## src/rtl/pram_pkg.sv

```systemverilog
// pram_pkg - shared widths and types for the PRAM backdoor arbiter.
// The optional dirty tracking is controlled by the PRAM_ARB_DIRTY_EN macro.
package pram_pkg;

  localparam int PRAM_AW = 8;
  localparam int PRAM_DW = 8;

  // Requester identity, also used as the owner field of a read tag.
  typedef enum logic {
    REQ_A = 1'b0,
    REQ_B = 1'b1
  } req_id_e;

  // Read-return tag carried alongside the RTC read latency.
  typedef struct packed {
    logic    valid;
    req_id_e owner;
  } rd_tag_t;

endpackage

```

## src/rtl/pram_arbiter_if.sv

```systemverilog
// pram_arbiter_if - requester A/B handshakes plus the RTC pram port.
// The dirty/dirty_clr pair exists only when PRAM_ARB_DIRTY_EN is defined.
interface pram_arbiter_if;
  import pram_pkg::*;

  logic               a_req;
  logic               a_we;
  logic [PRAM_AW-1:0] a_addr;
  logic [PRAM_DW-1:0] a_wdata;
  logic               a_ack;
  logic [PRAM_DW-1:0] a_rdata;
  logic               a_rvalid;

  logic               b_req;
  logic               b_we;
  logic [PRAM_AW-1:0] b_addr;
  logic [PRAM_DW-1:0] b_wdata;
  logic               b_ack;
  logic [PRAM_DW-1:0] b_rdata;
  logic               b_rvalid;

  logic [PRAM_AW-1:0] pram_a;
  logic [PRAM_DW-1:0] pram_din;
  logic               pram_wr;
  logic [PRAM_DW-1:0] pram_dout;

`ifdef PRAM_ARB_DIRTY_EN
  logic               dirty;
  logic               dirty_clr;

  modport slave (
    input  a_req, a_we, a_addr, a_wdata, b_req, b_we, b_addr, b_wdata, pram_dout, dirty_clr,
    output a_ack, a_rdata, a_rvalid, b_ack, b_rdata, b_rvalid, pram_a, pram_din, pram_wr, dirty
  );
  modport master (
    output a_req, a_we, a_addr, a_wdata, b_req, b_we, b_addr, b_wdata, pram_dout, dirty_clr,
    input  a_ack, a_rdata, a_rvalid, b_ack, b_rdata, b_rvalid, pram_a, pram_din, pram_wr, dirty
  );
`else
  modport slave (
    input  a_req, a_we, a_addr, a_wdata, b_req, b_we, b_addr, b_wdata, pram_dout,
    output a_ack, a_rdata, a_rvalid, b_ack, b_rdata, b_rvalid, pram_a, pram_din, pram_wr
  );
  modport master (
    output a_req, a_we, a_addr, a_wdata, b_req, b_we, b_addr, b_wdata, pram_dout,
    input  a_ack, a_rdata, a_rvalid, b_ack, b_rdata, b_rvalid, pram_a, pram_din, pram_wr
  );
`endif

endinterface

```

## src/rtl/pram_arbiter_rr_arb2.sv

```systemverilog
// rr_arb2 - two-way round-robin arbiter with one-hot grant.
// A lone request wins outright; on a tie the side not served last wins,
// and A wins the first tie after reset.
module rr_arb2 (
  input  logic       clk,
  input  logic       i_rst_n,
  input  logic [1:0] i_req,
  output logic [1:0] o_gnt
);

  logic       r_last_b;
  logic       r_seen;
  logic [1:0] w_gnt;

  // Grant selection; ties alternate once a first grant has been seen.
  always_comb begin
    w_gnt = 2'b00;
    case (i_req)
      2'b01:   w_gnt = 2'b01;
      2'b10:   w_gnt = 2'b10;
      2'b11: begin
        if (r_seen && !r_last_b) begin
          w_gnt = 2'b10;
        end else begin
          w_gnt = 2'b01;
        end
      end
      default: w_gnt = 2'b00;
    endcase
  end

  // Track which requester was served most recently.
  always_ff @(posedge clk or negedge i_rst_n) begin
    if (!i_rst_n) begin
      r_last_b <= 1'b0;
      r_seen   <= 1'b0;
    end else if (w_gnt != 2'b00) begin
      r_last_b <= w_gnt[1];
      r_seen   <= 1'b1;
    end else begin
      r_last_b <= r_last_b;
      r_seen   <= r_seen;
    end
  end

  assign o_gnt = w_gnt;

endmodule

```

## src/rtl/pram_arbiter.sv

```systemverilog
// pram_arbiter - shares the RTC PRAM backdoor port between the host image
// channel (A) and the OSD settings channel (B). Registered RTC port, reads
// return RD_LAT (=2) cycles after ack. PRAM_ARB_DIRTY_EN adds B-write tracking.
module pram_arbiter
  import pram_pkg::*;
#(
  parameter int RD_LAT = 2
) (
  input  logic           clk,
  input  logic           reset_n,
  pram_arbiter_if.slave  bus
);

  logic [1:0]         r_rst_sync;
  logic               w_rst_n;
  logic [1:0]         w_req;
  logic [1:0]         w_gnt;
  logic               w_we;
  logic [PRAM_AW-1:0] w_addr;
  logic [PRAM_DW-1:0] w_wdata;
  req_id_e            w_owner;
  rd_tag_t            w_tag_in;
  logic [PRAM_AW-1:0] r_pram_a;
  logic [PRAM_DW-1:0] r_pram_din;
  logic               r_pram_wr;
  rd_tag_t            r_tag [RD_LAT];

  // Reset asserts immediately and releases two clocks after reset_n rises.
  always_ff @(posedge clk or negedge reset_n) begin
    if (!reset_n) begin
      r_rst_sync <= 2'b00;
    end else begin
      r_rst_sync <= {r_rst_sync[0], 1'b1};
    end
  end

  assign w_rst_n = r_rst_sync[1];

  // Requests are ignored while the block is held in reset, keeping acks low.
  assign w_req = {bus.b_req & w_rst_n, bus.a_req & w_rst_n};

  rr_arb2 u_arb (
    .clk     (clk),
    .i_rst_n (w_rst_n),
    .i_req   (w_req),
    .o_gnt   (w_gnt)
  );

  assign bus.a_ack = w_gnt[0];
  assign bus.b_ack = w_gnt[1];

  // Route the winning requester's command towards the RTC port registers.
  always_comb begin
    w_we    = bus.a_we;
    w_addr  = bus.a_addr;
    w_wdata = bus.a_wdata;
    w_owner = REQ_A;
    if (w_gnt[1]) begin
      w_we    = bus.b_we;
      w_addr  = bus.b_addr;
      w_wdata = bus.b_wdata;
      w_owner = REQ_B;
    end else begin
      w_we    = bus.a_we;
      w_addr  = bus.a_addr;
      w_wdata = bus.a_wdata;
      w_owner = REQ_A;
    end
  end

  assign w_tag_in = '{valid: (w_gnt != 2'b00) && !w_we, owner: w_owner};

  // RTC port: load address/data on a grant, strobe write for exactly one cycle.
  always_ff @(posedge clk or negedge w_rst_n) begin
    if (!w_rst_n) begin
      r_pram_a   <= {PRAM_AW{1'b0}};
      r_pram_din <= {PRAM_DW{1'b0}};
      r_pram_wr  <= 1'b0;
    end else if (w_gnt != 2'b00) begin
      r_pram_a   <= w_addr;
      r_pram_din <= w_wdata;
      r_pram_wr  <= w_we;
    end else begin
      r_pram_a   <= r_pram_a;
      r_pram_din <= r_pram_din;
      r_pram_wr  <= 1'b0;
    end
  end

  // Read tags follow the address stage and the RTC's registered dout.
  always_ff @(posedge clk or negedge w_rst_n) begin
    if (!w_rst_n) begin
      for (int i = 0; i < RD_LAT; i++) begin
        r_tag[i] <= '{valid: 1'b0, owner: REQ_A};
      end
    end else begin
      r_tag[0] <= w_tag_in;
      for (int i = 1; i < RD_LAT; i++) begin
        r_tag[i] <= r_tag[i-1];
      end
    end
  end

  assign bus.pram_a   = r_pram_a;
  assign bus.pram_din = r_pram_din;
  assign bus.pram_wr  = r_pram_wr;

  assign bus.a_rvalid = r_tag[RD_LAT-1].valid && (r_tag[RD_LAT-1].owner == REQ_A);
  assign bus.b_rvalid = r_tag[RD_LAT-1].valid && (r_tag[RD_LAT-1].owner == REQ_B);
  assign bus.a_rdata  = bus.pram_dout;
  assign bus.b_rdata  = bus.pram_dout;

`ifdef PRAM_ARB_DIRTY_EN
  logic r_dirty;

  // Flag B writes for the host; a write in the same cycle as a clear wins.
  always_ff @(posedge clk or negedge w_rst_n) begin
    if (!w_rst_n) begin
      r_dirty <= 1'b0;
    end else if (w_gnt[1] && bus.b_we) begin
      r_dirty <= 1'b1;
    end else if (bus.dirty_clr) begin
      r_dirty <= 1'b0;
    end else begin
      r_dirty <= r_dirty;
    end
  end

  assign bus.dirty = r_dirty;
`endif

endmodule

```

## src/flat_wrapper.sv

```systemverilog
// flat-port wrapper written by rule: the top's interface ports become plain ports
module pram_arbiter_flat import pram_pkg::*;
#(
  parameter int RD_LAT = 2
)
  (clk, reset_n, bus_a_req, bus_a_we, bus_a_addr, bus_a_wdata, bus_b_req, bus_b_we, bus_b_addr, bus_b_wdata, bus_pram_dout, bus_a_ack, bus_a_rdata, bus_a_rvalid, bus_b_ack, bus_b_rdata, bus_b_rvalid, bus_pram_a, bus_pram_din, bus_pram_wr);
  pram_arbiter_if bus_i ();
  input  logic clk;
  input  logic reset_n;
  input wire logic [$bits(bus_i.a_req)-1:0] bus_a_req;
  input wire logic [$bits(bus_i.a_we)-1:0] bus_a_we;
  input wire logic [$bits(bus_i.a_addr)-1:0] bus_a_addr;
  input wire logic [$bits(bus_i.a_wdata)-1:0] bus_a_wdata;
  input wire logic [$bits(bus_i.b_req)-1:0] bus_b_req;
  input wire logic [$bits(bus_i.b_we)-1:0] bus_b_we;
  input wire logic [$bits(bus_i.b_addr)-1:0] bus_b_addr;
  input wire logic [$bits(bus_i.b_wdata)-1:0] bus_b_wdata;
  input wire logic [$bits(bus_i.pram_dout)-1:0] bus_pram_dout;
  output wire logic [$bits(bus_i.a_ack)-1:0] bus_a_ack;
  output wire logic [$bits(bus_i.a_rdata)-1:0] bus_a_rdata;
  output wire logic [$bits(bus_i.a_rvalid)-1:0] bus_a_rvalid;
  output wire logic [$bits(bus_i.b_ack)-1:0] bus_b_ack;
  output wire logic [$bits(bus_i.b_rdata)-1:0] bus_b_rdata;
  output wire logic [$bits(bus_i.b_rvalid)-1:0] bus_b_rvalid;
  output wire logic [$bits(bus_i.pram_a)-1:0] bus_pram_a;
  output wire logic [$bits(bus_i.pram_din)-1:0] bus_pram_din;
  output wire logic [$bits(bus_i.pram_wr)-1:0] bus_pram_wr;
  assign bus_i.a_req = bus_a_req;
  assign bus_i.a_we = bus_a_we;
  assign bus_i.a_addr = bus_a_addr;
  assign bus_i.a_wdata = bus_a_wdata;
  assign bus_i.b_req = bus_b_req;
  assign bus_i.b_we = bus_b_we;
  assign bus_i.b_addr = bus_b_addr;
  assign bus_i.b_wdata = bus_b_wdata;
  assign bus_i.pram_dout = bus_pram_dout;
  assign bus_a_ack = bus_i.a_ack;
  assign bus_a_rdata = bus_i.a_rdata;
  assign bus_a_rvalid = bus_i.a_rvalid;
  assign bus_b_ack = bus_i.b_ack;
  assign bus_b_rdata = bus_i.b_rdata;
  assign bus_b_rvalid = bus_i.b_rvalid;
  assign bus_pram_a = bus_i.pram_a;
  assign bus_pram_din = bus_i.pram_din;
  assign bus_pram_wr = bus_i.pram_wr;
  pram_arbiter #(.RD_LAT(RD_LAT)) u_core (.clk(clk), .reset_n(reset_n), .bus(bus_i));
endmodule
```

## config.mk

```make
export PLATFORM = asap7
export DESIGN_NAME = pram_arbiter_flat
export DESIGN_NICKNAME = d
export VERILOG_FILES = /design/src/rtl/pram_pkg.sv /design/src/rtl/pram_arbiter_if.sv /design/src/rtl/pram_arbiter_rr_arb2.sv /design/src/rtl/pram_arbiter.sv /design/src/flat_wrapper.sv
export SDC_FILE = /design/constraint.sdc
export NUM_CORES = 1
export LEC_CHECK = 0
export BUFFER_PORTS_ARGS = -buffer_cell BUFx4_ASAP7_75t_R
export CAP_MARGIN = 40
export CORE_MARGIN = 1.5
export CORE_UTILIZATION = 50
export CORNER = BC
export DETAILED_ROUTE_END_ITERATION = 8
export HOLD_SLACK_MARGIN = 3.0
export PLACE_DENSITY = 0.86
export SETUP_SLACK_MARGIN = 40.0
export SLEW_MARGIN = 20
export SYNTH_ARGS = -nofsm -noshare
export SYNTH_HDL_FRONTEND = slang
export SYNTH_SLANG_ARGS = --single-unit
```

## constraint.sdc

```tcl
# times in ps, capacitances in fF
create_clock -name clk -period 440 [get_ports clk]
set_input_delay 44 -clock clk [delete_from_list [all_inputs] [get_ports clk]]
set_output_delay 44 -clock clk [all_outputs]
set_load 1 [all_outputs]
```

# ---- Word level (Yosys, flattened, before mapping)
# Cells that the tools add are included.
dict set report classes {
  n_addsub 0
  mul 0
  div 0
  order_cmp 0
  n_eq_ne 3
  n_shift 0
  muxes 7
  bitwise_logic 3
  n_reduce_logical 7
}
# op n
set ops {}
lappend ops {{$mux W8} 2}
lappend ops {{$pmux W2 S3} 1}
lappend ops {{$eq A2 B2 Y1 const B} 2}
lappend ops {{$logic_and A1 B1 Y1} 4}
lappend ops {{$mux W1} 3}
lappend ops {{$and A1 B1 Y1} 2}
lappend ops {{$eq A2 B1 Y1 const B} 1}
lappend ops {{$logic_not A1 Y1} 2}
lappend ops {{$mux W2} 1}
lappend ops {{$reduce_bool A2 Y1} 1}
lappend ops {{$not A1 Y1} 1}
dict set report totals {
  ff_bits 25
  latch_bits 0
  ram_bits 0
  rom_bits 0
  in_bits 46
  wordCells 30
  memories 0
}

# ---- Logic depth before layout (Yosys ltp)
# Gate-level depths: netlist (run 1).
dict set report logic_depth {
  depth_word 7
  depth_mapped 6
}

# ---- Modules after synthesis
# A second synthesis (run 1) with hierarchy kept.
dict set report hier_totals {
  cells_unflattened 154
  area_unflattened_um2 20.354
}
# mod n_inst cells_each area_each_um2 seq_area_each_um2
set by_module_without_submodules {}
lappend by_module_without_submodules {pram_arbiter 1 142 18.750 8.719}
lappend by_module_without_submodules {rr_arb2 1 12 1.604 0.758}

# ---- Worst setup path after synthesis (run 1)
# No wires, ideal clock.
dict set report synth_path {
  path_kind {register -> output}
  startpoint {reg u_core.r_rst_sync[1]}
  endpoint {out bus_b_ack}
  arrival_ps 131.3
  slack_ps 264.7
  stages_incl_launch_ff 6
  path_buffers 2
  path_cell_list {DFFASRHQNx1 -> BUFx6f -> INVx6 -> NAND2x1 -> NOR2x2 -> BUFx4f}
}
dict set report synth_between {
  elab_chain_len 3
  word_cells_on_any_way 6
}
# element line
set synth_lines {}
lappend synth_lines {{start: declaration} pram_arbiter.sv:14} ;# logic [1:0] r_rst_sync;
lappend synth_lines {{start signal: assignment} pram_arbiter.sv:33} ;# r_rst_sync <= {r_rst_sync[0], 1'b1};
lappend synth_lines {{$and A1 B1 Y1} pram_arbiter.sv:40} ;# assign w_req = {bus.b_req & w_rst_n, bus.a_req & w_rst_n};
lappend synth_lines {{$eq A2 B2 Y1 or $eq A2 B1 Y1 (tied branches)} pram_arbiter_rr_arb2.sv:18} ;# case (i_req)
lappend synth_lines {{$pmux W2 S3 (*)} pram_arbiter_rr_arb2.sv:18}
lappend synth_lines {{end: declaration} flat_wrapper.sv:22} ;# output wire logic [$bits(bus_i.b_ack)-1:0] bus_b_ack;
# Mark *: on every way between the ends. The rest lies on a longest branch, timed or not.

# ---- Worst setup path in the final report (run 1)
# Same ends and word-level chain as after synthesis.

==> flow_summary.yaml, run 1 <==
sta:
  tightest_slew_ps: 110
  tns_ps: 0
  fin_skew_ps: 3.30
  max_freq_mhz: 3290
  period_minus_slack_ps: 304
  slew_violations: 0
  setup_violations: 0
  rsz0062_at_grt: "false"
  layout_setup_ws_ps: 136
  hold_viol: 0
  period_share: 0.690
  max_slew_margin: 0.656
die:
  std_cell_rows: 23
  die-area_sq_um: 88.8
  start_util: 0.522
  core_sq_um: 39.6
  ios: 83
  die_y_um: 9.43
  die_w_um: 9.43
global_routing:
  grtUsagem3: 0.104
  grt_first_pass_wirelength_um: 661
  grt_start_max_net_pins: 28
  busiest_layer: "M2"
  grt_pass1_vias: 1427
  grt_util_m4: 0.0342
  m2_usage: 0.121
  gr-usage-all-layers: 0.0572
  gr-total-overflow: 0
synth:
  yosysWarnings: 1
  ys.flop_type: "DFFASRHQNx1"
  syn_inst: 155
  synth.top_cell.area_share: 0.459
  synth.distinct_cells: 22
  synth_most_common_cell: "DFFASRHQNx1"
  netlist_area_sq_um: 20.6
  netlist_top_cells_area: "DFFASRHQNx1 46%, OA211x2 9.0%, OR4x1 7.9%"
  ys_seq_area_frac: 0.459
  synth_seq_cells: 25
  yosys-top-cells-count: "25 x DFFASRHQNx1, 23 x INVx1, 18 x BUFx2, 18 x NAND2x1"
  avgSynthCellArea_sq_um: 0.133
  async_reset_ff_frac: 1.00
  yosysTopAreaCell: "DFFASRHQNx1"
setup_path:
  cp-end-kind: "primary output"
  worst-setup-path-type: "register to primary output"
  cp.required_ps: 396
  cp_max_fo: 27
  cp_top_family: "flip-flops"
  startpoint_type: "register"
  cp_num_buf_inv: 2
  cp_slowest_cell: "DFFASRHQNx1"
  cp.depth: 4
  slowest_delay_ps: 90
  reg2regPathDepth: 5
  worstPathArrival_ps: 260
  crit_chain: "INVx6 -> NAND2x1 -> NOR2x2 -> BUFx4"
detailed_routing:
  viasPerCell: 5.64
  postRouteAntennaNets: 0
  dr.first_iter.drc_count: 37
  first_pass_iters: 2
  vias: 1495
  drc_errors: 0
  wirelength_um: 415
  wl_per_cell_um: 1.57
outcome:
  outcome: "complete, no violations"
clock_network:
  cts_buffers: 3
  cts_tree: "built"
  clk_pin_slew_worst_paths_ps: 32
  cts_max_path_buffers: 2
  cts_root_buf: "BUFx2"
  h-tree-depth: 1
  cts_setup_buffers: 0
  clock_latency_ps: 37
  cts_sinks: 25
power:
  leakagePower_uw: 0.0145
  max-vdd-ir-drop_v: 0.00274
  power.density_nw_per_um2: 7320
placement:
  port_buffers: 58
  gp_congestion: 0.492
  dp_hpwl_um: 324
  dp_slack_ps: 176
layout:
  synthToLayoutAreaGrowth_pct: 33.0
  drive_gt1_frac: 0.466
  diodes: 0
  finish.net_count: 266
worst_hold_path:
  hold_path.class: "primary input to asynchronous set/reset pin"
flow_run:
  drv_cap: 0
-- sequential cells by signal, indices dropped and copies added, names as in the netlist --
signal / cells
u_core.bus.pram_a: 8
u_core.bus.pram_din: 8
u_core.bus.pram_wr: 1
u_core.r_rst_sync: 2
u_core.r_tag: 4
u_core.u_arb.r_last_b: 1
u_core.u_arb.r_seen: 1
-- repair_timing --
action,CTS,global route
gates resized for setup,0,0
setup endpoints to repair,0,0
hold endpoints to repair,2,0
hold buffers,1,0
-- routing by layer --
metal,vias to the layer above,routed length (um)
M6,0,0
M5,6,26
M4,50,57
M3,102,179
M2,748,150
M7,-,0
M1,589,-
-- final cells by class --
| class | count | area [sq um] |
|---|---|---|
| timing repair buffer | 60 | 6.23 |
| clock buffer | 3 | 0.219 |
| clock inverter | 1 | 0.0875 |
| fill | 206 | 12.1 |
| tie | 26 | 1.14 |
| multi-input combinational | 79 | 7.79 |
| tap | 46 | 1.34 |
| sequential | 25 | 9.48 |
| inverter | 25 | 1.18 |
-- placed cells by master (no fill, tap or decap), types with 4 or more instances in the layout --
master,Yosys,routed
BUFx4,0,58
NAND2x1,18,18
OR2x2,16,16
OR4x1,16,16
OA211x2,16,16
DFFASRHQNx1,25,25
INVx1,23,23
TIEHIx1,1,26
BUFx2,18,4
-- logic make-up (layout without fill, tap and decap cells) --
family                 after synthesis  count (layout)  synth area share
other                                1              26           0.00212
AOI/OAI and AO/OA                   22              22             0.121
buffers and inverters               50              89             0.162
DFF                                 25              25             0.459
and+or+nand+nor                     57              57             0.256
-- power by group --
group | internal (uW) | switching [uW] | leakage, uW
sequential | 82.9 | 8.56 | 0.00296
clock | 11.0 | 26.9 | 0.000196
combinational | 45.0 | 26.5 | 0.0114
total | 139 | 62.0 | 0.0145
-- final timing paths --
| check | endpoint | start | slack [ps] |
|---|---|---|---|
| worst max-delay path | bus_b_ack | u_core.r_rst_sync[1]$_DFF_PN0_ | 136 |
| min in group clk | u_core.bus.pram_wr$_DFF_PN0_ | bus_a_we | 20 |
| max in group asynchronous | u_core.r_tag[2]$_DFF_PN0_ | u_core.r_rst_sync[1]$_DFF_PN0_ | 327 |
| worst min register to register | u_core.r_tag[0]$_DFF_PN0_ | u_core.r_tag[2]$_DFF_PN0_ | 31 |
| worst min-delay path | u_core.r_rst_sync[0]$_DFF_PN0_ | reset_n | 9 |
| worst max register to register | u_core.bus.pram_din[1]$_DFFE_PN0P_ | u_core.r_rst_sync[1]$_DFF_PN0_ | 168 |
-- metrics by stage --
stage	cells	hold slack, ps	instance area (sq um)	power (uW)	utilization
2_1_floorplan	180	27.1	21.7	138	-
3_3_place_gp	259	31.0	26.8	164	0.678
3_5_place_dp	260	31.3	27.1	165	0.684
4_1_cts	265	8.45	27.5	202	0.694
5_1_grt	265	6.89	27.5	209	0.694
6_report	265	9.18	27.5	201	0.694
(Power assumes the default switching activity.)
==> run 2, diff against run 1 <==
Settings changed: ABC_AREA set to 1, CORE_UTILIZATION 50 to 48, PLACE_DENSITY 0.86 to 0.82.
Clock period 440 ps to 310 ps, I/O delays scaled along.
==> run 2 against run 1 <==
  * Clock skew fell by 0.44 ps
  * Critical endpoint unchanged
  * Combinational power rose by 48%
  * Register-to-register slack got worse by 62 ps
  * Routed wire length rose by 2.9%
  * Hold slack got worse by 2.3 ps
  * Via count fell by 0.94%
  * Non-clock buffer count rose by 3
  * Sequential power rose by 36%
==> flow_summary.yaml, run 2 <==
sta:
  rsz0062_at_grt: "false"
  max_slew_margin: 0.737
  fin_skew_ps: 2.86
  layout_setup_ws_ps: 74.8
  tightest_slew_ps: 84.0
  hold_viol: 0
  period_minus_slack_ps: 235
  max_freq_mhz: 4250
  setup_violations: 0
  slew_violations: 0
  period_share: 0.759
  tns_ps: 0
die:
  die_w_um: 9.72
  std_cell_rows: 24
  start_util: 0.500
  die_y_um: 9.72
  die-area_sq_um: 94.5
  core_sq_um: 43.4
  ios: 83
clock_network:
  post_cts_resize_count: 0
  clk_pin_slew_worst_paths_ps: 29
  cts_sinks: 25
  ctsHoldBuffers: 2
  cts_setup_buffers: 0
  clock_latency_ps: 36
  cts_max_path_buffers: 2
  cts_root_buf: "BUFx2"
  cts_buffers: 3
  cts_tree: "built"
  h-tree-depth: 1
placement:
  placedCellCount: 267
  port_buffers: 58
  dp_hpwl_um: 351
  gp_congestion: 0.498
  dp_slack_ps: 111
setup_path:
  r2r_end: "u_core.bus.pram_a[4]$_DFFE_PN0P_"
  crit_chain: "INVx4 -> NAND2x2 -> AOI21x1 -> BUFx4"
  cp_max_fo: 26
  worst-setup-path-type: "register to primary output"
  startpoint_type: "register"
  reg2regPathDepth: 6
  cp_num_buf_inv: 2
  cp-end-kind: "primary output"
  slowest_delay_ps: 52
  cp.required_ps: 279
  cp_top_family: "buffers and inverters"
  r2r_start: "u_core.r_rst_sync[1]$_DFF_PN0_"
  cp_slowest_cell: "DFFASRHQNx1"
  reg2reg_slack_ps: 106
  worstPathArrival_ps: 204
detailed_routing:
  wirelength_um: 427
  vias: 1481
  viasPerCell: 5.42
  first_pass_iters: 2
  wl_per_cell_um: 1.56
  postRouteAntennaNets: 0
  dr.first_iter.drc_count: 41
  drc_errors: 0
synth:
  yosysWarnings: 1
  synth.distinct_cells: 17
  synth_seq_cells: 25
  synth.top_cell.area_share: 0.437
  avgSynthCellArea_sq_um: 0.138
  ys.flop_type: "DFFASRHQNx1"
  async_reset_ff_frac: 1.00
  yosysTopAreaCell: "DFFASRHQNx1"
  synth_most_common_cell: "AOI21x1"
  syn_inst: 157
  netlist_area_sq_um: 21.7
  yosys-top-cells-count: "35 x AOI21x1, 25 x DFFASRHQNx1, 25 x INVx1, 19 x OAI21x1"
  netlist_top_cells_area: "DFFASRHQNx1 44%, AOI21x1 19%, OAI21x1 10%"
  ys_seq_area_frac: 0.437
layout:
  final_common_cell: "BUFx4"
  finish.net_count: 272
  seq_area_sq_um: 9.48
  fin_cells: 273
  final_cell_mix: "58 x BUFx4, 35 x AOI21x1, 26 x TIEHIx1"
  n_fill_cell: 229
  diodes: 0
  synthToLayoutAreaGrowth_pct: 32.2
  multiInputGateArea_sq_um: 8.73
  drive_gt1_frac: 0.400
  final_util: 0.661
power:
  power.density_nw_per_um2: 9850
  max-vdd-ir-drop_v: 0.00229
  leakagePower_uw: 0.0136
worst_hold_path:
  whs_endpoint: "u_core.bus.pram_a[7]$_DFFE_PN0P_"
  worstHoldPathCells: 3
  holdCritStartpoint: "bus_a_addr[7]"
  hold_path.class: "primary input to register"
global_routing:
  gr-total-overflow: 0
  gr-usage-all-layers: 0.0573
  grt_start_max_net_pins: 27
  grt_first_pass_wirelength_um: 712
  grt_pass1_vias: 1464
flow_run:
  drv_cap: 0
outcome:
  outcome: "complete, no violations"
==> run 2: worst max-delay path by stage <==
stage               slack, ps                            endpoint                      startpoint  depth (start not counted)
finish                     75                           bus_b_ack  u_core.r_rst_sync[1]$_DFF_PN0_                          4
global route               65                           bus_b_ack  u_core.r_rst_sync[1]$_DFF_PN0_                          4
CTS                        74                           bus_b_ack  u_core.r_rst_sync[1]$_DFF_PN0_                          4
detailed placement        111    u_core.bus.pram_a[4]$_DFFE_PN0P_  u_core.r_rst_sync[1]$_DFF_PN0_                          6
global placement          113  u_core.bus.pram_din[3]$_DFFE_PN0P_  u_core.r_rst_sync[1]$_DFF_PN0_                          6
floorplan                 142    u_core.bus.pram_a[6]$_DFFE_PN0P_  u_core.r_rst_sync[1]$_DFF_PN0_                          6
==> run 2: cell families after synthesis <==
kind of cell / share of synthesized area
AOI/OAI and AO/OA: 0.301
buffers and inverters: 0.158
DFF: 0.437
and+or+nand+nor: 0.102
other: 0.00202
==> run 2: metrics by stage <==
stage	cell area, sq um	total power, uW	hold WS [ps]
global placement	28.2	233	28.1
detailed placement	28.2	234	28.1
floorplan	22.8	195	14.1
global route	28.7	293	5.37
finish	28.7	282	6.84
CTS	28.7	284	7.04
==> run 2: layout make-up <==
| cell class | count | area share |
|---|---|---|
| flip-flops and latches | 25 | 0.331 |
| tie cells | 26 | 0.0397 |
| inverters | 27 | 0.0432 |
| clock buffers | 4 | 0.0102 |
| well taps | 48 | 0.0488 |
| repair buffers | 63 | 0.223 |
| multi-input cells | 80 | 0.305 |
==> run 2: routing by layer <==
layer | GRT usage | up-vias | wire, um
M2 | 0.124 | 750 | 164
M3 | 0.102 | 87 | 185
M4 | 0.0260 | 45 | 44
M6 | 0.00134 | 0 | 1
M7 | 0 | - | 0
M1 | - | 585 | -
M5 | 0.0291 | 14 | 31
==> run 2: tightest hold or removal path, delay by kind of cell <==
family | cells | cell delay (ps)
AO/OA/AOI/OAI | 2 | 11
buffers and inverters | 1 | 16
==> run 2: power by group <==
group | internal [uW] | switching (uW) | total [uW] | leakage (uW)
clock network | 17.3 | 34.6 | 51.9 | 0.000174
logic | 56.4 | 49.5 | 106 | 0.0105
registers | 116 | 8.07 | 124 | 0.00298
==> run 3, diff against run 2 <==
Settings changed: CORE_UTILIZATION 48 to 43, PLACE_DENSITY 0.82 to 0.78.
Clock period 310 ps to 195 ps, I/O delays scaled along.
==> run 3 against run 2 <==
  * First-iteration DRC count is 93% lower
  * Critical endpoint unchanged
  * Total power is 74% higher
  * Via count is 18% higher
  * Final cell count is 18% higher
  * Critical path type unchanged
==> flow_summary.yaml, run 3 (same netlist as run 2, synthesis figures left out) <==
outcome:
  outcome: "complete, no violations"
power:
  leakagePower_uw: 0.0179
  max-vdd-ir-drop_v: 0.00340
  power.density_nw_per_um2: 14500
clock_network:
  cts_sinks: 25
  cts_buffers: 3
  cts_tree: "built"
  h-tree-depth: 1
  cts_max_path_buffers: 2
  cts_root_buf: "BUFx2"
  clk_pin_slew_worst_paths_ps: 31
  clock_latency_ps: 37
detailed_routing:
  postRouteAntennaNets: 0
  wl_m3_um: 238
  viasPerCell: 5.42
  first_pass_iters: 2
  wl_m2_um: 167
  wirelength_um: 501
  vias: 1752
  wl_per_cell_um: 1.55
  drc_errors: 0
  m4WireLength_um: 52
  dr.first_iter.drc_count: 3
die:
  core_sq_um: 47.7
  die_y_um: 10.1
  die_w_um: 10.1
  start_util: 0.454
  std_cell_rows: 25
  ios: 83
  die-area_sq_um: 102
sta:
  slew_violations: 0
  period_minus_slack_ps: 172
  rsz0062_at_grt: "true"
  period_share: 0.881
  max_freq_mhz: 5820
  layout_setup_ws_ps: 23.2
  fin_skew_ps: 3.86
  setup_violations: 0
  holdWs_ps: 6.40
  tns_ps: 0
  max_slew_margin: 0.761
  tightest_slew_ps: 76.5
  hold_viol: 0
setup_path:
  cp_slowest_cell: "DFFASRHQNx1"
  worst-setup-path-type: "register to primary output"
  slowest_delay_ps: 52
  r2r_start: "u_core.r_rst_sync[1]$_DFF_PN0_"
  cp-end-kind: "primary output"
  setup.worst_path.start: "u_core.r_rst_sync[1]$_DFF_PN0_"
  cp.required_ps: 176
  worstPathArrival_ps: 152
  crit_chain: "INVx4 -> BUFx6f -> NAND2x2 -> AOI21x1 -> BUFx4f"
  reg2reg_slack_ps: 24
  cp_max_fo: 2
  startpoint_type: "register"
global_routing:
  grt_start_max_net_pins: 19
  grt_pass1_vias: 1784
  gr-total-overflow: 0
  grt_first_pass_wirelength_um: 823
  gr-usage-all-layers: 0.0639
layout:
  drive_gt1_frac: 0.513
  final_common_cell: "BUFx4"
  diodes: 0
  synthToLayoutAreaGrowth_pct: 56.0
  n_fill_cell: 227
  final_cell_mix: "56 x BUFx4, 41 x BUFx2, 35 x AOI21x1"
  finish.net_count: 320
worst_hold_path:
  hold_path.class: "primary input to register"
  holdCritStartpoint: "bus_a_addr[0]"
placement:
  dp_slack_ps: 31.8
  gp_congestion: 0.491
  port_buffers: 58
  dp_hpwl_um: 346
flow_run:
  drv_cap: 0
[run 3: area by class of cell]
cell class	count	area [sq um]	share of cell area
Tie cell	26	1.14	0.0336
Tap cell	50	1.46	0.0431
Inverter	27	1.24	0.0367
Sequential cell	25	9.48	0.280
Clock buffer	4	0.292	0.00862
Timing Repair Buffer	111	11.1	0.327
Multi-Input combinational cell	80	9.14	0.270
[run 3: final timing paths]
kind / end / cells past startpoint
setup / recovery: bus_b_ack / 5
hold / removal: u_core.bus.pram_a[0]$_DFFE_PN0P_ / 4
setup reg to reg: u_core.bus.pram_a[6]$_DFFE_PN0P_ / 7
hold reg to reg: u_core.r_tag[1]$_DFF_PN0_ / 1
max in group asynchronous: u_core.bus.pram_din[5]$_DFFE_PN0P_ / 5
min in group asynchronous: u_core.r_rst_sync[0]$_DFF_PN0_ / 4
[run 3: timing repair]
action	4_1_cts	5_1_grt
setup buffers	8	0
pin swaps	1	3
hold buffers	37	0
resized for setup	16	13
cloned	2	1
setup endpoints to repair	20	22
endpoints found under the hold margin	20	0
[run 3: power by group]
group / internal, uW / switching [uW]
Combinational: 120 / 88.3
Sequential: 185 / 14.1
Clock: 27.6 / 56.7
Total: 333 / 159
[run 3: stage by stage]
step / instances / cell area (sq um) / total power (uW) / util
4_1_cts: 322 / 33.2 / 485 / 0.696
5_1_grt: 323 / 33.8 / 508 / 0.708
2_1_floorplan: 182 / 22.8 / 310 / -
3_5_place_dp: 271 / 28.5 / 373 / 0.596
6_report: 323 / 33.8 / 492 / 0.708
3_3_place_gp: 271 / 28.5 / 372 / 0.596
[run 3: layer usage]
metal | global-route usage | share of wire
M2 | 0.128 | 0.33
M3 | 0.124 | 0.48
M4 | 0.0250 | 0.10
M5 | 0.0346 | 0.082
M6 | 0.00193 | 0
M7 | 0 | 0
[run 3: worst max-delay path, delay by kind of cell, from the launching register on]
kind / cells / cell delay (ps)
and+or+nand+nor: 1 / 6
buffers and inverters: 3 / 41
DFF: 1 / 52
AOI/OAI and AO/OA: 1 / 15
